File: src/rtl/sl_pkg.sv
// Shared definitions for the SL line transmitter and receiver.
//   sl_tx_state_t  : transmitter frame state
//   MIN_WORD_LEN   : shortest data word carried in a frame
//   SL_WORD_LIMIT  : widest data word any SL block supports
//   sl_odd_parity  : parity bit that makes the count of 1s (data + parity) odd
package sl_pkg;

  localparam int unsigned MIN_WORD_LEN  = 8;
  localparam int unsigned SL_WORD_LIMIT = 32;

  typedef enum logic [2:0] {
    IDLE   = 3'd0,
    DATA   = 3'd1,
    PARITY = 3'd2,
    STOP   = 3'd3,
    GAP    = 3'd4
  } sl_tx_state_t;

  // Only the low 'len' bits of 'data' take part in the parity.
  function automatic logic sl_odd_parity(input logic [SL_WORD_LIMIT-1:0] data,
                                         input int unsigned              len);
    logic acc;
    acc = 1'b0;
    for (int unsigned i = 0; i < SL_WORD_LIMIT; i++) begin
      if (i < len) acc = acc ^ data[i];
    end
    return ~acc;
  endfunction

endpackage

File: src/rtl/sl_symbol_timer.sv
// Symbol timer for the SL transmitter: a start pulse begins a symbol of LOW_TICKS
// low-phase cycles followed by HIGH_TICKS high-phase cycles (HIGH_TICKS >= 1).
// The cycle after 'start' is the first low cycle. A start on the last cycle of a
// symbol chains the next symbol with no idle cycle.
// Optional feature macro: SL_TX_ERR_INJ_EN (adds mid_high_next).
// Ports:
//   clk, reset      clock, synchronous active-high reset
//   start           begin a symbol on the next cycle
//   sym_done        registered: this cycle is the last cycle of the symbol
//   phase_low_next  next cycle is in the low phase (feeds registered line outputs)
//   sym_done_next   next cycle is the last cycle of the symbol
//   mid_high_next   next cycle is the middle cycle of the high phase
module sl_symbol_timer #(
  parameter int unsigned LOW_TICKS  = 16,
  parameter int unsigned HIGH_TICKS = 16
) (
  input  logic clk,
  input  logic reset,
  input  logic start,
  output logic sym_done,
  output logic phase_low_next,
  output logic sym_done_next
`ifdef SL_TX_ERR_INJ_EN
  ,
  output logic mid_high_next
`endif
);

  localparam int unsigned PERIOD = LOW_TICKS + HIGH_TICKS;
  localparam int unsigned CW     = (PERIOD > 1) ? $clog2(PERIOD) : 1;

  logic [CW-1:0] cnt_q, cnt_d;
  logic          active_q, active_d;
  logic          done_q;

  always_comb begin
    active_d = active_q;
    cnt_d    = cnt_q;
    if (start) begin
      active_d = 1'b1;
      cnt_d    = '0;
    end else if (active_q) begin
      if (cnt_q == CW'(PERIOD - 1)) begin
        active_d = 1'b0;
        cnt_d    = '0;
      end else begin
        cnt_d = cnt_q + CW'(1);
      end
    end
  end

  assign phase_low_next = active_d && (cnt_d < CW'(LOW_TICKS));
  assign sym_done_next  = active_d && (cnt_d == CW'(PERIOD - 1));
`ifdef SL_TX_ERR_INJ_EN
  assign mid_high_next  = active_d && (cnt_d == CW'(LOW_TICKS + HIGH_TICKS / 2));
`endif

  always_ff @(posedge clk) begin
    if (reset) begin
      cnt_q    <= '0;
      active_q <= 1'b0;
      done_q   <= 1'b0;
    end else begin
      cnt_q    <= cnt_d;
      active_q <= active_d;
      done_q   <= sym_done_next;
    end
  end

  assign sym_done = done_q;

endmodule

File: src/rtl/sl_tx_frame_gen.sv
// SL line transmitter. Each accepted word is sent as one frame on two idle-high
// pulse lines: LSB-first data symbols (low pulse on sl1 = 1, on sl0 = 0), an odd
// parity symbol, a stop symbol (both lines low), then GAP_TICKS idle-high cycles.
// Word length per frame comes from tx_len, clamped to MIN_WORD_LEN..MAX_WORD_LEN.
// All outputs are driven straight from flops.
// Optional feature macro: SL_TX_ERR_INJ_EN (adds ei_parity / ei_glitch inputs).
// Ports:
//   clk, reset   clock, synchronous active-high reset
//   tx_valid     word available; accepted when tx_ready is high at a rising edge
//   tx_ready     block idle, can accept
//   tx_data      word, bit 0 sent first
//   tx_len       data bits this frame
//   sl0, sl1     pulse lines, idle high
//   busy         frame in progress
//   frame_done   one-cycle pulse on the last cycle of the frame
//   ei_parity    (optional) invert the parity bit of this frame
//   ei_glitch    (optional) 1-cycle low on the inactive line mid-HIGH of data bit 0
module sl_tx_frame_gen
  import sl_pkg::*;
#(
  parameter int unsigned MAX_WORD_LEN = 32,
  parameter int unsigned LOW_TICKS    = 16,
  parameter int unsigned HIGH_TICKS   = 16,
  parameter int unsigned GAP_TICKS    = 16
) (
  input  logic                              clk,
  input  logic                              reset,
  input  logic                              tx_valid,
  output logic                              tx_ready,
  input  logic [MAX_WORD_LEN-1:0]           tx_data,
  input  logic [$clog2(MAX_WORD_LEN+1)-1:0] tx_len,
  output logic                              sl0,
  output logic                              sl1,
  output logic                              busy,
  output logic                              frame_done
`ifdef SL_TX_ERR_INJ_EN
  ,
  input  logic                              ei_parity,
  input  logic                              ei_glitch
`endif
);

  localparam int unsigned LW = $clog2(MAX_WORD_LEN + 1);
  localparam int unsigned IW = $clog2(MAX_WORD_LEN);
  localparam int unsigned GW = (GAP_TICKS > 1) ? $clog2(GAP_TICKS) : 1;

  sl_tx_state_t            state_q, state_d;
  logic [IW-1:0]           bit_idx_q, bit_idx_d;
  logic [IW-1:0]           last_idx_q, last_idx_d;
  logic [MAX_WORD_LEN-1:0] data_q, data_d;
  logic [GW-1:0]           gap_cnt_q, gap_cnt_d;
  logic                    sl0_q, sl0_d, sl1_q, sl1_d;
  logic                    ready_q, busy_q, done_q, done_d;
  logic [LW-1:0]           len_clamped;
  logic [SL_WORD_LIMIT-1:0] data_ext;
  int unsigned             len_arg;
  logic                    accept, sym_start, cur_bit, par_bit;
  logic                    sym_done, low_next, done_next;
`ifdef SL_TX_ERR_INJ_EN
  logic                    ei_parity_q, ei_parity_d, ei_glitch_q, ei_glitch_d, mid_next;
`endif

  sl_symbol_timer #(
    .LOW_TICKS  (LOW_TICKS),
    .HIGH_TICKS (HIGH_TICKS)
  ) u_symbol_timer (
    .clk            (clk),
    .reset          (reset),
    .start          (sym_start),
    .sym_done       (sym_done),
    .phase_low_next (low_next),
    .sym_done_next  (done_next)
`ifdef SL_TX_ERR_INJ_EN
    ,
    .mid_high_next  (mid_next)
`endif
  );

  // Frame sequencing.
  always_comb begin
    state_d    = state_q;
    bit_idx_d  = bit_idx_q;
    last_idx_d = last_idx_q;
    data_d     = data_q;
    gap_cnt_d  = gap_cnt_q;
    sym_start  = 1'b0;
    accept     = 1'b0;

    len_clamped = tx_len;
    if (tx_len < LW'(MIN_WORD_LEN)) begin
      len_clamped = LW'(MIN_WORD_LEN);
    end else if (tx_len > LW'(MAX_WORD_LEN)) begin
      len_clamped = LW'(MAX_WORD_LEN);
    end

    unique case (state_q)
      IDLE: begin
        if (tx_valid) begin
          accept     = 1'b1;
          state_d    = DATA;
          data_d     = tx_data;
          last_idx_d = IW'(len_clamped - LW'(1));
          bit_idx_d  = '0;
          sym_start  = 1'b1;
        end
      end
      DATA: begin
        if (sym_done) begin
          sym_start = 1'b1;
          if (bit_idx_q == last_idx_q) begin
            state_d = PARITY;
          end else begin
            bit_idx_d = bit_idx_q + IW'(1);
          end
        end
      end
      PARITY: begin
        if (sym_done) begin
          sym_start = 1'b1;
          state_d   = STOP;
        end
      end
      STOP: begin
        if (sym_done) begin
          if (GAP_TICKS == 0) begin
            state_d = IDLE;
          end else begin
            state_d   = GAP;
            gap_cnt_d = '0;
          end
        end
      end
      GAP: begin
        if (gap_cnt_q == GW'(GAP_TICKS - 1)) begin
          state_d = IDLE;
        end else begin
          gap_cnt_d = gap_cnt_q + GW'(1);
        end
      end
      default: state_d = IDLE;
    endcase
  end

`ifdef SL_TX_ERR_INJ_EN
  assign ei_parity_d = accept ? ei_parity : ei_parity_q;
  assign ei_glitch_d = accept ? ei_glitch : ei_glitch_q;
`endif

  // Line values for the next cycle, so sl0/sl1 come straight from flops.
  always_comb begin
    data_ext                   = '0;
    data_ext[MAX_WORD_LEN-1:0] = data_q;
    len_arg                    = 32'(last_idx_q) + 32'd1;
`ifdef SL_TX_ERR_INJ_EN
    par_bit = sl_odd_parity(data_ext, len_arg) ^ ei_parity_q;
`else
    par_bit = sl_odd_parity(data_ext, len_arg);
`endif
    cur_bit = data_d[bit_idx_d];
    sl0_d   = 1'b1;
    sl1_d   = 1'b1;

    unique case (state_d)
      DATA: begin
        sl0_d = ~(low_next & ~cur_bit);
        sl1_d = ~(low_next & cur_bit);
`ifdef SL_TX_ERR_INJ_EN
        if (ei_glitch_d && (bit_idx_d == '0) && mid_next) begin
          if (cur_bit) sl0_d = 1'b0;
          else         sl1_d = 1'b0;
        end
`endif
      end
      PARITY: begin
        sl0_d = ~(low_next & ~par_bit);
        sl1_d = ~(low_next & par_bit);
      end
      STOP: begin
        sl0_d = ~low_next;
        sl1_d = ~low_next;
      end
      default: ;
    endcase

    // With no gap the frame ends on the last stop cycle.
    if (GAP_TICKS == 0) begin
      done_d = (state_d == STOP) && done_next;
    end else begin
      done_d = (state_d == GAP) && (gap_cnt_d == GW'(GAP_TICKS - 1));
    end
  end

  always_ff @(posedge clk) begin
    if (reset) begin
      state_q     <= IDLE;
      bit_idx_q   <= '0;
      last_idx_q  <= '0;
      data_q      <= '0;
      gap_cnt_q   <= '0;
      sl0_q       <= 1'b1;
      sl1_q       <= 1'b1;
      ready_q     <= 1'b1;
      busy_q      <= 1'b0;
      done_q      <= 1'b0;
`ifdef SL_TX_ERR_INJ_EN
      ei_parity_q <= 1'b0;
      ei_glitch_q <= 1'b0;
`endif
    end else begin
      state_q     <= state_d;
      bit_idx_q   <= bit_idx_d;
      last_idx_q  <= last_idx_d;
      data_q      <= data_d;
      gap_cnt_q   <= gap_cnt_d;
      sl0_q       <= sl0_d;
      sl1_q       <= sl1_d;
      ready_q     <= (state_d == IDLE);
      busy_q      <= (state_d != IDLE);
      done_q      <= done_d;
`ifdef SL_TX_ERR_INJ_EN
      ei_parity_q <= ei_parity_d;
      ei_glitch_q <= ei_glitch_d;
`endif
    end
  end

  assign sl0        = sl0_q;
  assign sl1        = sl1_q;
  assign tx_ready   = ready_q;
  assign busy       = busy_q;
  assign frame_done = done_q;

endmodule

File: config.mk
export PLATFORM = asap7
export DESIGN_NAME = sl_tx_frame_gen
export DESIGN_NICKNAME = d
export VERILOG_FILES = /design/src/rtl/sl_pkg.sv /design/src/rtl/sl_symbol_timer.sv /design/src/rtl/sl_tx_frame_gen.sv
export SDC_FILE = /design/constraint.sdc
export NUM_CORES = 1
export LEC_CHECK = 0
export ABC_AREA = 1
export BUFFER_PORTS_ARGS = -buffer_cell BUFx4_ASAP7_75t_R
export CAP_MARGIN = 40
export CORE_UTILIZATION = 40
export CORNER = TC
export DETAILED_ROUTE_END_ITERATION = 8
export PLACE_DENSITY_LB_ADDON = 0.2
export REMOVE_ABC_BUFFERS = 1
export SETUP_SLACK_MARGIN = 5.0
export SYNTH_ARGS = -nofsm -noshare
export SYNTH_HDL_FRONTEND = slang
export SYNTH_SLANG_ARGS = --single-unit
File: constraint.sdc
# times in ps, capacitances in fF
create_clock -name clk -period 980 [get_ports clk]
set_input_delay 294 -clock clk [delete_from_list [all_inputs] [get_ports clk]]
set_output_delay 294 -clock clk [all_outputs]
set_load 1 [all_outputs]
==> summary.md, run 1 <==
| Metric | Value |
|---|---|
| Vias in the first global route | 5136 |
| Internal | 0.135 mW |
| M3 Use GR | 0.159 |
| RSZ-0062 raised after global routing | no |
| H-tree level count | 3 |
| Seq cells post-synth | 61 |
| Post-CTS Setup Bufs | 0 |
| First-pass DRT Iterations | 3 |
| Remaining Overflow, GRT | 0 |
| Post-synthesis simple-gate area fraction | 0.338 |
| Hold slack | 67.5 ps |
| YS warnings | 1 |
| Filler Cells Inserted | 1021 |
| M4 usage | 0.0129 |
| Max Freq | 1.69 GHz |
| Core area | 185 um^2 |
| GR Layer Usage M2 | 0.180 |
| Seq/Total Area, Yosys | 0.234 |
| Die Span Y | 15.8 um |
| Switching Fraction | 0.348 |
| Multi-input logic area | 51.2 um^2 |
| Worst Slack Setup Final | 388 ps |
| Initial core utilization | 0.411 |
| Worst Reg-to-Reg Cells | 16 |
| Top post-synthesis cells by area | DFFHQNx1 23%, NOR2x1 10%, OAI21x1 10%, AOI21x1 9.2%, NAND2x1 8.4% |
| Setup Viol. Count Final | 0 |
| GRT Overall Usage | 0.0774 |
| Reg-to-reg startpoint | last_idx_q[4] |
| Clock Skew | 4.25 ps |
| XOR/XNOR Fraction of Synth Area | 0.0476 |
| Worst skew pair latency | 63 ps |
| Largest family of logic cells by synthesized area | simple AND/OR/NAND/NOR gates |
| R2R Path End | sl0 |
| I/O Buffers | 45 |
| First-pass GRT wire length | 2450 um |
| Post-route DRC | 0 |
| DP HPWL | 1240 um |
| Adder-cell share of the synthesized area | 0 |
| Seq pwr share | 0.402 |
| WP data arrival | 640 ps |
| Busiest grt layer | M2 |
| Largest net degree at the start of global routing | 38 |
| ANT nets after route | 0 |
| Average vias per placed instance | 6.50 |
| Synth cell types | 30 |
| # rows | 50 |
| Total die area | 249 um^2 |
| Max clock buf depth | 2 |
| Comb pwr share | 0.318 |
| Clk root buf | BUFx4 |
| Slew headroom | 0.547 |
| HP Start | u_symbol_timer.cnt_q[1] |
| Area Overhead vs Synth | 10.1% |
| Nets | 744 |
| Hold Buf Count CTS | 0 |
| Total detailed-routing wirelength | 1500 um |
| Tightest Pin Transition | 145 ps |
| Fin Setup TNS | 0 ps |
| Crit Path Max Fanout | 34 |
| ANT cells | 0 |
| Final min period | 592 ps |
| Power Dens Cells | 2480 mW/mm^2 |
| Max Cap Viol | 0 |
| Number of CTS-inserted buffers | 9 |
| Compound-Gate Fraction of Synth Area | 0.288 |
| CTS clock-pin slew for the worst setup and hold paths | 22 ps |
| Average cell area after synthesis | 0.114 um^2 |
| Leakage | 71.3 nW |
| WP data required | 1028 ps |
| Fin. Hold Viols | 0 |
| Resize count post-CTS | 0 |
| Max-slew violations | 0 |
| Worst hold endpoint | u_symbol_timer.cnt_q[1] |
| Worst hold stages | 2 |
| Die W | 15.8 um |
| Share of cells above drive strength 1 | 0.266 |
| Status | completed |
| Top cell type's share of synthesized area | 0.234 |
| CTS tree | built |
| Io pins | 46 |
| Mapped Cells | 667 |
| Sw Pwr | 0.0722 mW |
| Pre-CTS WS | 327 ps |
| Routed via count | 5248 |
| GP Congestion | 0.565 |
| CP endpoint kind | register |
| Period utilization | 0.604 |
| Clk sinks | 61 |
| HP Class | register to register |
| Worst vdd ir | 0.000658 V |
| Synth area leader | DFFHQNx1 |
| Crit path launch type | input port |
| Clock power frac | 0.279 |
| Register area | 17.8 um^2 |
| Worst Setup Path Type | input port to register |
| Mapped Area | 76.0 um^2 |
| Wire per inst | 1.86 um |
| DR iter-0 viols | 78 |
| Setup slack, reg-to-reg | 468 ps |
metrics by stage:
stage | power, mW | instance area [um^2] | std cells | utilization
after detailed placement | 0.153 | 81.9 | 792 | 0.442
after CTS | 0.209 | 83.7 | 808 | 0.452
after floorplan | 0.139 | 74.0 | 645 | -
final | 0.207 | 83.7 | 808 | 0.452
after global placement | 0.152 | 81.6 | 791 | 0.441
after global routing | 0.214 | 83.7 | 808 | 0.452
worst max-delay path: stages:
cell,delay [ps]
BUFx4,22
NAND2x1,18
NOR2x1,16
BUFx3,44
BUFx16f,42
OR2x2,34
OA21x2,20
NOR2x1,14
OAI21x1,14
AOI21x1,18
OAI21x1,16
INVx1,13
OAI21x1,11
NAND2x1,16
AOI21x1,14
NAND2x2,14
final cells by class:
cell class,count,share of cell area
sequential,61,0.213
clock inverter,2,0.00174
inverter,107,0.0592
tap,100,0.0348
clock buffer,14,0.0195
timing repair buffer,47,0.0598
multi-input combinational,477,0.612
layout by cell type, fill, tap and decap left out, drive strengths merged:
master  count
AND3        9
OA21       48
NAND3      22
OR3         5
NOR2      100
AND5        2
AND4        4
XNOR2      11
DFFHQN     61
AND2       22
AOI21      60
AO21       20
BUF        61
OR2         3
XOR2       11
OA211       4
NAND2      80
NOR3        9
INV       109
OAI21      67
worst max path at each step:
| stage | end | slack [ps] | cells after the start | start |
|---|---|---|---|---|
| 2_1_floorplan | sl0 | 136 | 13 | tx_valid |
| 3_3_place_gp | sl0 | 323 | 15 | tx_valid |
| 3_5_place_dp | sl0 | 327 | 16 | tx_valid |
| 4_1_cts | sl0 | 399 | 16 | tx_valid |
| 5_1_grt | sl0 | 377 | 16 | tx_valid |
| 6_report | sl0 | 388 | 16 | tx_valid |
registers in the layout, summed over array words and instances (netlist names):
register                 flops
data_ext                    32
bit_idx_q                    5
last_idx_q                   5
u_symbol_timer.cnt_q         5
gap_cnt_q                    4
state_q                      3
busy                         1
frame_done                   1
sl0                          1
sl1                          1
tx_ready                     1
u_symbol_timer.active_q      1
u_symbol_timer.sym_done      1
per-layer routing:
| metal | vias up | wire length [um] |
|---|---|---|
| M7 | - | 0 |
| M6 | 0 | 0 |
| M5 | 0 | 52 |
| M4 | 53 | 57 |
| M3 | 179 | 750 |
| M2 | 2816 | 640 |
| M1 | 2200 | - |
power groups by stage:
stage / registers [mW] / logic, mW / clock network (mW)
floorplan: 0.0852 / 0.0538 / 0
global placement: 0.0863 / 0.0653 / 0
detailed placement: 0.0863 / 0.0663 / 0
CTS: 0.0833 / 0.0666 / 0.0587
global route: 0.0836 / 0.0696 / 0.0612
finish: 0.0833 / 0.0660 / 0.0579
Yosys cell counts:
library cell and instances:
NAND2x1 73, INVx1 91, OA211x2 4, NOR3x1 9, XNOR2x1 4, INVx2 14
XOR2x1 2, AOI21x1 60, AND5x1 2, AO21x1 20, BUFx6f 5, AND3x1 9
INVx4 1, NAND2x2 7, NAND3x1 22, OA21x2 48, AND2x2 22, BUFx2 15
NOR2x2 9, AND4x1 4, DFFHQNx1 61, INVx3 1, BUFx4f 1, OR2x2 3
XNOR2x2 7, BUFx3 1, OR3x1 5, XOR2x2 9, NOR2x1 91, OAI21x1 67
cell families (layout without fill, tap and decap cells):
kind of cell           count (synthesis)  count (layout)
flip-flops                            61              61
AO/OA/AOI/OAI                        199             199
XOR/XNOR                              22              22
buffers and inverters                129             170
AND/OR/NAND/NOR                      256             256
Note: power is estimated with default switching activity, not from simulation.
==> run 2, diff against run 1 <==
==> constraint.sdc (replaced) <==
# times in ps, capacitances in fF
create_clock -name clk -period 585 [get_ports clk]
set_input_delay 175.5 -clock clk [delete_from_list [all_inputs] [get_ports clk]]
set_output_delay 175.5 -clock clk [all_outputs]
set_load 1 [all_outputs]
==> run 2 against run 1 <==
Critical path depth shrank 1. Clock skew fell by 0.50 ps. Worst hold slack improved by 0.62 ps. Clock-buffer cell count fell by 3. Core utilization hardly changed. Highest routed layer unchanged.
==> summary.md, run 2 (same netlist as run 1, synthesis figures left out) <==
| Metric | Value |
|---|---|
| HP Start | u_symbol_timer.cnt_q[3] |
| Pre-CTS WS | 71.9 ps |
| Worst Slack Setup Final | 93.7 ps |
| DR iter-0 viols | 50 |
| Busiest grt layer | M2 |
| Share of cells above drive strength 1 | 0.271 |
| Period utilization | 0.840 |
| Seq pwr share | 0.411 |
| Vias in the first global route | 5145 |
| Setup slack, reg-to-reg | 94 ps |
| R2R Path End | sl0 |
| Remaining Overflow, GRT | 0 |
| Power Dens Cells | 4010 mW/mm^2 |
| Total detailed-routing wirelength | 1490 um |
| Clk root buf | BUFx4 |
| Crit path launch type | register |
| Total power | 0.336 mW |
| Worst vdd ir | 0.00108 V |
| WP data required | 635 ps |
| Worst Reg-to-Reg Cells | 15 |
| Io pins | 46 |
| M3 Use GR | 0.161 |
| Resize count post-CTS | 0 |
| CP endpoint kind | register |
| Switching Fraction | 0.369 |
| Clock Skew | 3.75 ps |
| First-pass GRT wire length | 2420 um |
| Fin. Hold Viols | 0 |
| Internal | 0.212 mW |
| Final non-filler cell area | 83.6 um^2 |
| Reg-to-reg startpoint | last_idx_q[1] |
| Worst Setup Path Type | register to register |
| H-tree level count | 3 |
| Filler Cells Inserted | 988 |
| Largest net degree at the start of global routing | 38 |
| I/O Buffers | 45 |
| Clk sinks | 61 |
| Max Cap Viol | 0 |
| Initial core utilization | 0.411 |
| Max-slew violations | 0 |
| GP Congestion | 0.564 |
| HP Class | register to register |
| Worst skew pair latency | 61 ps |
| Average vias per placed instance | 6.54 |
| Worst hold stages | 2 |
| Post-Route Utilization | 0.452 |
| Total die area | 249 um^2 |
| RSZ-0062 raised after global routing | no |
| Number of CTS-inserted buffers | 9 |
| Max reg flops | 32 |
| GR Layer Usage M2 | 0.169 |
| # rows | 50 |
| DP HPWL | 1240 um |
| Final non-filler cell total | 813 |
| WP data arrival | 542 ps |
| Dpl cells | 797 |
| CTS clock-pin slew for the worst setup and hold paths | 23 ps |
| First-pass DRT Iterations | 4 |
| Die W | 15.8 um |
| Placed Instance Area | 82.1 um^2 |
| Worst hold endpoint | u_symbol_timer.cnt_q[3] |
| Nets | 749 |
| Hold Buf Count CTS | 0 |
| Sw Pwr | 0.124 mW |
| Slew headroom | 0.545 |
| Final min period | 491 ps |
| Die Span Y | 15.8 um |
| Wire per inst | 1.83 um |
| ANT cells | 0 |
| Crit Path Max Fanout | 18 |
| Clock power frac | 0.254 |
| Max clock buf depth | 2 |
| ANT nets after route | 0 |
| CTS tree | built |
| Status | completed |
| Leakage | 71.1 nW |
| Post-route DRC | 0 |
| Most frequent cells in the layout | 91 x INVx1, 91 x NOR2x1, 73 x NAND2x1 |
| Area Overhead vs Synth | 10.0% |
| M4 usage | 0.0151 |
| Post-CTS Setup Bufs | 0 |
| Core area | 185 um^2 |
| Tightest Pin Transition | 146 ps |
| Max Freq | 2.04 GHz |
| GRT Overall Usage | 0.0755 |
| Comb pwr share | 0.335 |
| Routed via count | 5316 |
| Setup Viol. Count Final | 0 |
[run 2: cell count changes in the layout (fill, tap and decap cells not counted)]
cell | previous run | this run
BUFx10 | 2 | 0
INVx3 | 3 | 4
BUFx3 | 1 | 7
BUFx4f | 2 | 1
BUFx16f | 1 | 0
INVx5 | 0 | 2
[run 2: power by group through the flow]
stage	sequential, mW	combinational (mW)	clock [mW]
after detailed placement	0.143	0.113	0
after floorplan	0.143	0.0901	0
after CTS	0.138	0.113	0.0871
after global routing	0.138	0.118	0.0910
final	0.138	0.112	0.0854
after global placement	0.143	0.112	0
[run 2: worst max-delay path: stages, from the launching register on]
cell and delay (ps):
DFFHQNx1 96, XNOR2x1 41, OAI21x1 20, OAI21x1 26, AOI21x1 19, NAND2x2 53
NAND2x2 63, NOR2x1 24, OAI21x1 18, NAND2x1 24, NAND2x1 12, AOI21x1 16
OAI21x1 12, NAND2x1 16, AOI21x1 14, NAND2x2 14
[run 2: per-stage QoR]
stage | setup TNS, ps | hold slack, ps
6_report | 0 | 68.2
5_1_grt | 0 | 70.9
4_1_cts | 0 | 68.6
3_5_place_dp | 0 | 68.0
3_3_place_gp | 0 | 66.3
2_1_floorplan | -495 | 64.5
[run 2: area by class of cell]
class | count | area [um^2] | area share
Inverter | 107 | 4.96 | 0.0593
Sequential cell | 61 | 17.8 | 0.213
Clock buffer | 11 | 1.11 | 0.0132
Multi-Input combinational cell | 477 | 51.2 | 0.613
Timing Repair Buffer | 52 | 5.21 | 0.0622
Clock inverter | 5 | 0.423 | 0.00505
Tap cell | 100 | 2.92 | 0.0349
[run 2: worst max path at each step]
stage | from | to | slack [ps]
after floorplan | tx_valid | sl0 | -140
after global placement | tx_valid | sl0 | 78
after detailed placement | tx_valid | sl0 | 72
after CTS | last_idx_q[1] | sl0 | 95
after global routing | last_idx_q[1] | sl0 | 72
final | last_idx_q[1] | sl0 | 94
[run 2: per-layer routing]
layer,wire (um),part of all wire,vias to the layer above
M7,0,0,-
M6,0,0,0
M5,47,0.032,0
M4,64,0.043,48
M3,769,0.52,180
M2,605,0.41,2877
M1,-,-,2211
==> run 3, diff against run 2 <==
==> constraint.sdc (replaced) <==
# times in ps, capacitances in fF
create_clock -name clk -period 448 [get_ports clk]
set_input_delay 134.4 -clock clk [delete_from_list [all_inputs] [get_ports clk]]
set_output_delay 134.4 -clock clk [all_outputs]
set_load 1 [all_outputs]
==> run 3 against run 2 <==
Wire length increased by 8.2%. Combinational power increased by 50%. Sequential power increased by 30%. Largest power group unchanged. Clock skew decreased by 0.13 ps. Non-clock buffer count increased by 40. Final area increased by 6.9%. Via count increased by 4.4%. Critical endpoint unchanged. Die area unchanged.
==> summary.md, run 3 (same netlist as run 1, synthesis figures left out) <==
| Metric | Value |
|---|---|
| Max-slew violations | 0 |
| Total die area | 249 um^2 |
| Die W | 15.8 um |
| Wire per inst | 1.89 um |
| Clk root buf | BUFx4 |
| Power Dens Cells | 5510 mW/mm^2 |
| Most frequent cells in the layout | 88 x INVx1, 86 x NOR2x1, 68 x NAND2x1 |
| Most used cell, CP | OAI21x1 |
| Crit Path Max Fanout | 5 |
| CTS clock-pin slew for the worst setup and hold paths | 21 ps |
| Critical-path cell list | BUFx6f > INVx1 > NAND2x1 > OAI21x1 > NAND3x2 > NOR2x2 > AOI21x1 > XOR2x2 > XNOR2x2 > AOI21x1 > NOR3x1 > OAI21x1 > NAND2x1 > OAI21x1 > NAND2x2 |
| Worst vdd ir | 0.00229 V |
| # rows | 50 |
| Number of CTS-inserted buffers | 9 |
| Remaining Overflow, GRT | 0 |
| Total power | 0.493 mW |
| Dpl cells | 816 |
| HP Class | register to register |
| Worst Setup Path Type | register to register |
| Sw Pwr | 0.165 mW |
| First-pass GRT wire length | 2550 um |
| Clk sinks | 61 |
| Max Freq | 2.31 GHz |
| Nets | 789 |
| First-pass DRT Iterations | 3 |
| I/O Buffers | 45 |
| Clock Skew | 3.62 ps |
| Switching Fraction | 0.334 |
| Placed Instance Area | 84.1 um^2 |
| Slowest cell on crit path | DFFHQNx2 |
| Die Span Y | 15.8 um |
| Share of cells above drive strength 1 | 0.340 |
| Post-route DRC | 0 |
| Io pins | 46 |
| CP endpoint kind | register |
| Max Cap Viol | 0 |
| Filler Cells Inserted | 1001 |
| Hold Buf Count CTS | 0 |
| Clock power frac | 0.296 |
| Final non-filler cell area | 89.4 um^2 |
| Max reg flops | 32 |
| Initial core utilization | 0.411 |
| Setup Viol. Count Final | 0 |
| ANT cells | 0 |
| Total detailed-routing wirelength | 1610 um |
| Commonest non-fill, non-tap cell in the layout | INVx1 |
| Final non-filler cell total | 853 |
| Area Overhead vs Synth | 17.6% |
| H-tree level count | 3 |
| Register area | 17.9 um^2 |
| Crit path largest cell delay | 78 ps |
| Largest net degree at the start of global routing | 28 |
| DP HPWL | 1340 um |
| WP data required | 505 ps |
| Routed via count | 5550 |
| RSZ-0062 raised after global routing | no |
| Period utilization | 0.966 |
| GP Congestion | 0.589 |
| Slew headroom | 0.719 |
| DR iter-0 viols | 74 |
| Status | completed |
| Average vias per placed instance | 6.51 |
| WP data arrival | 490 ps |
| Internal | 0.328 mW |
| Max clock buf depth | 2 |
| GRT Overall Usage | 0.0806 |
| CTS tree | built |
| Fin Setup TNS | 0 ps |
| Seq pwr share | 0.364 |
| Fin. Hold Viols | 0 |
| Vias in the first global route | 5362 |
| Multi-input logic area | 52.3 um^2 |
| Worst skew pair latency | 62 ps |
| Leakage | 80.8 nW |
| Comb pwr share | 0.340 |
| Crit path launch type | register |
| Final min period | 433 ps |
| Core area | 185 um^2 |
| Tightest Pin Transition | 89.9 ps |
| ANT nets after route | 0 |
run 3: layer usage:
metal | up-vias | wire [um] | GRT usage | share of wire
M5 | 0 | 53 | 0.0218 | 0.033
M7 | - | 0 | 0 | 0
M6 | 0 | 0 | 0 | 0
M2 | 3042 | 641 | 0.180 | 0.40
M4 | 49 | 75 | 0.0134 | 0.047
M1 | 2288 | - | - | -
M3 | 171 | 837 | 0.174 | 0.52
run 3: final cells by class:
| class | count | share of cell area |
|---|---|---|
| Tap cell | 100 | 0.0326 |
| Sequential cell | 61 | 0.200 |
| Timing Repair Buffer | 92 | 0.104 |
| Inverter | 107 | 0.0561 |
| Clock inverter | 1 | 0.000815 |
| Clock buffer | 15 | 0.0227 |
| Multi-Input combinational cell | 477 | 0.584 |
run 3: repair_timing:
action,CTS,global route
gates resized for setup,3,21
setup buffers,4,17
pin swaps,2,26
endpoints found under the setup margin,2,2
run 3: metrics by stage:
stage                      util  setup slack [ps]  hold WS [ps]
final                     0.483              15.0          67.6
after global routing      0.483              4.80          69.3
after CTS                 0.468              6.74          67.8
after detailed placement  0.454             -8.86          67.3
after global placement    0.454             -3.08          66.0
after floorplan               -              -236          64.5
run 3: worst max-delay path, delay by kind of cell (launching register included):
kind                   cells  cell delay, ps
flip-flops                 1              78
AND/OR/NAND/NOR            6              96
buffers and inverters      2              44
XOR/XNOR                   2              87
AO/OA/AOI/OAI              5             117
run 3: final timing paths:
kind | startpoint | to | slack [ps] | depth (start not counted)
max | last_idx_q[1] | sl0 | 15 | 15
min | u_symbol_timer.cnt_q[3] | u_symbol_timer.cnt_q[3] | 68 | 2
max reg2reg | last_idx_q[1] | sl0 | 15 | 15
min reg2reg | u_symbol_timer.cnt_q[3] | u_symbol_timer.cnt_q[3] | 68 | 2
run 3: power by group through the flow:
stage	clock network, mW	registers (mW)	logic, mW
3_3_place_gp	0	0.186	0.153
3_5_place_dp	0	0.187	0.155
2_1_floorplan	0	0.186	0.118
6_report	0.146	0.179	0.168
4_1_cts	0.147	0.181	0.156
5_1_grt	0.153	0.180	0.176
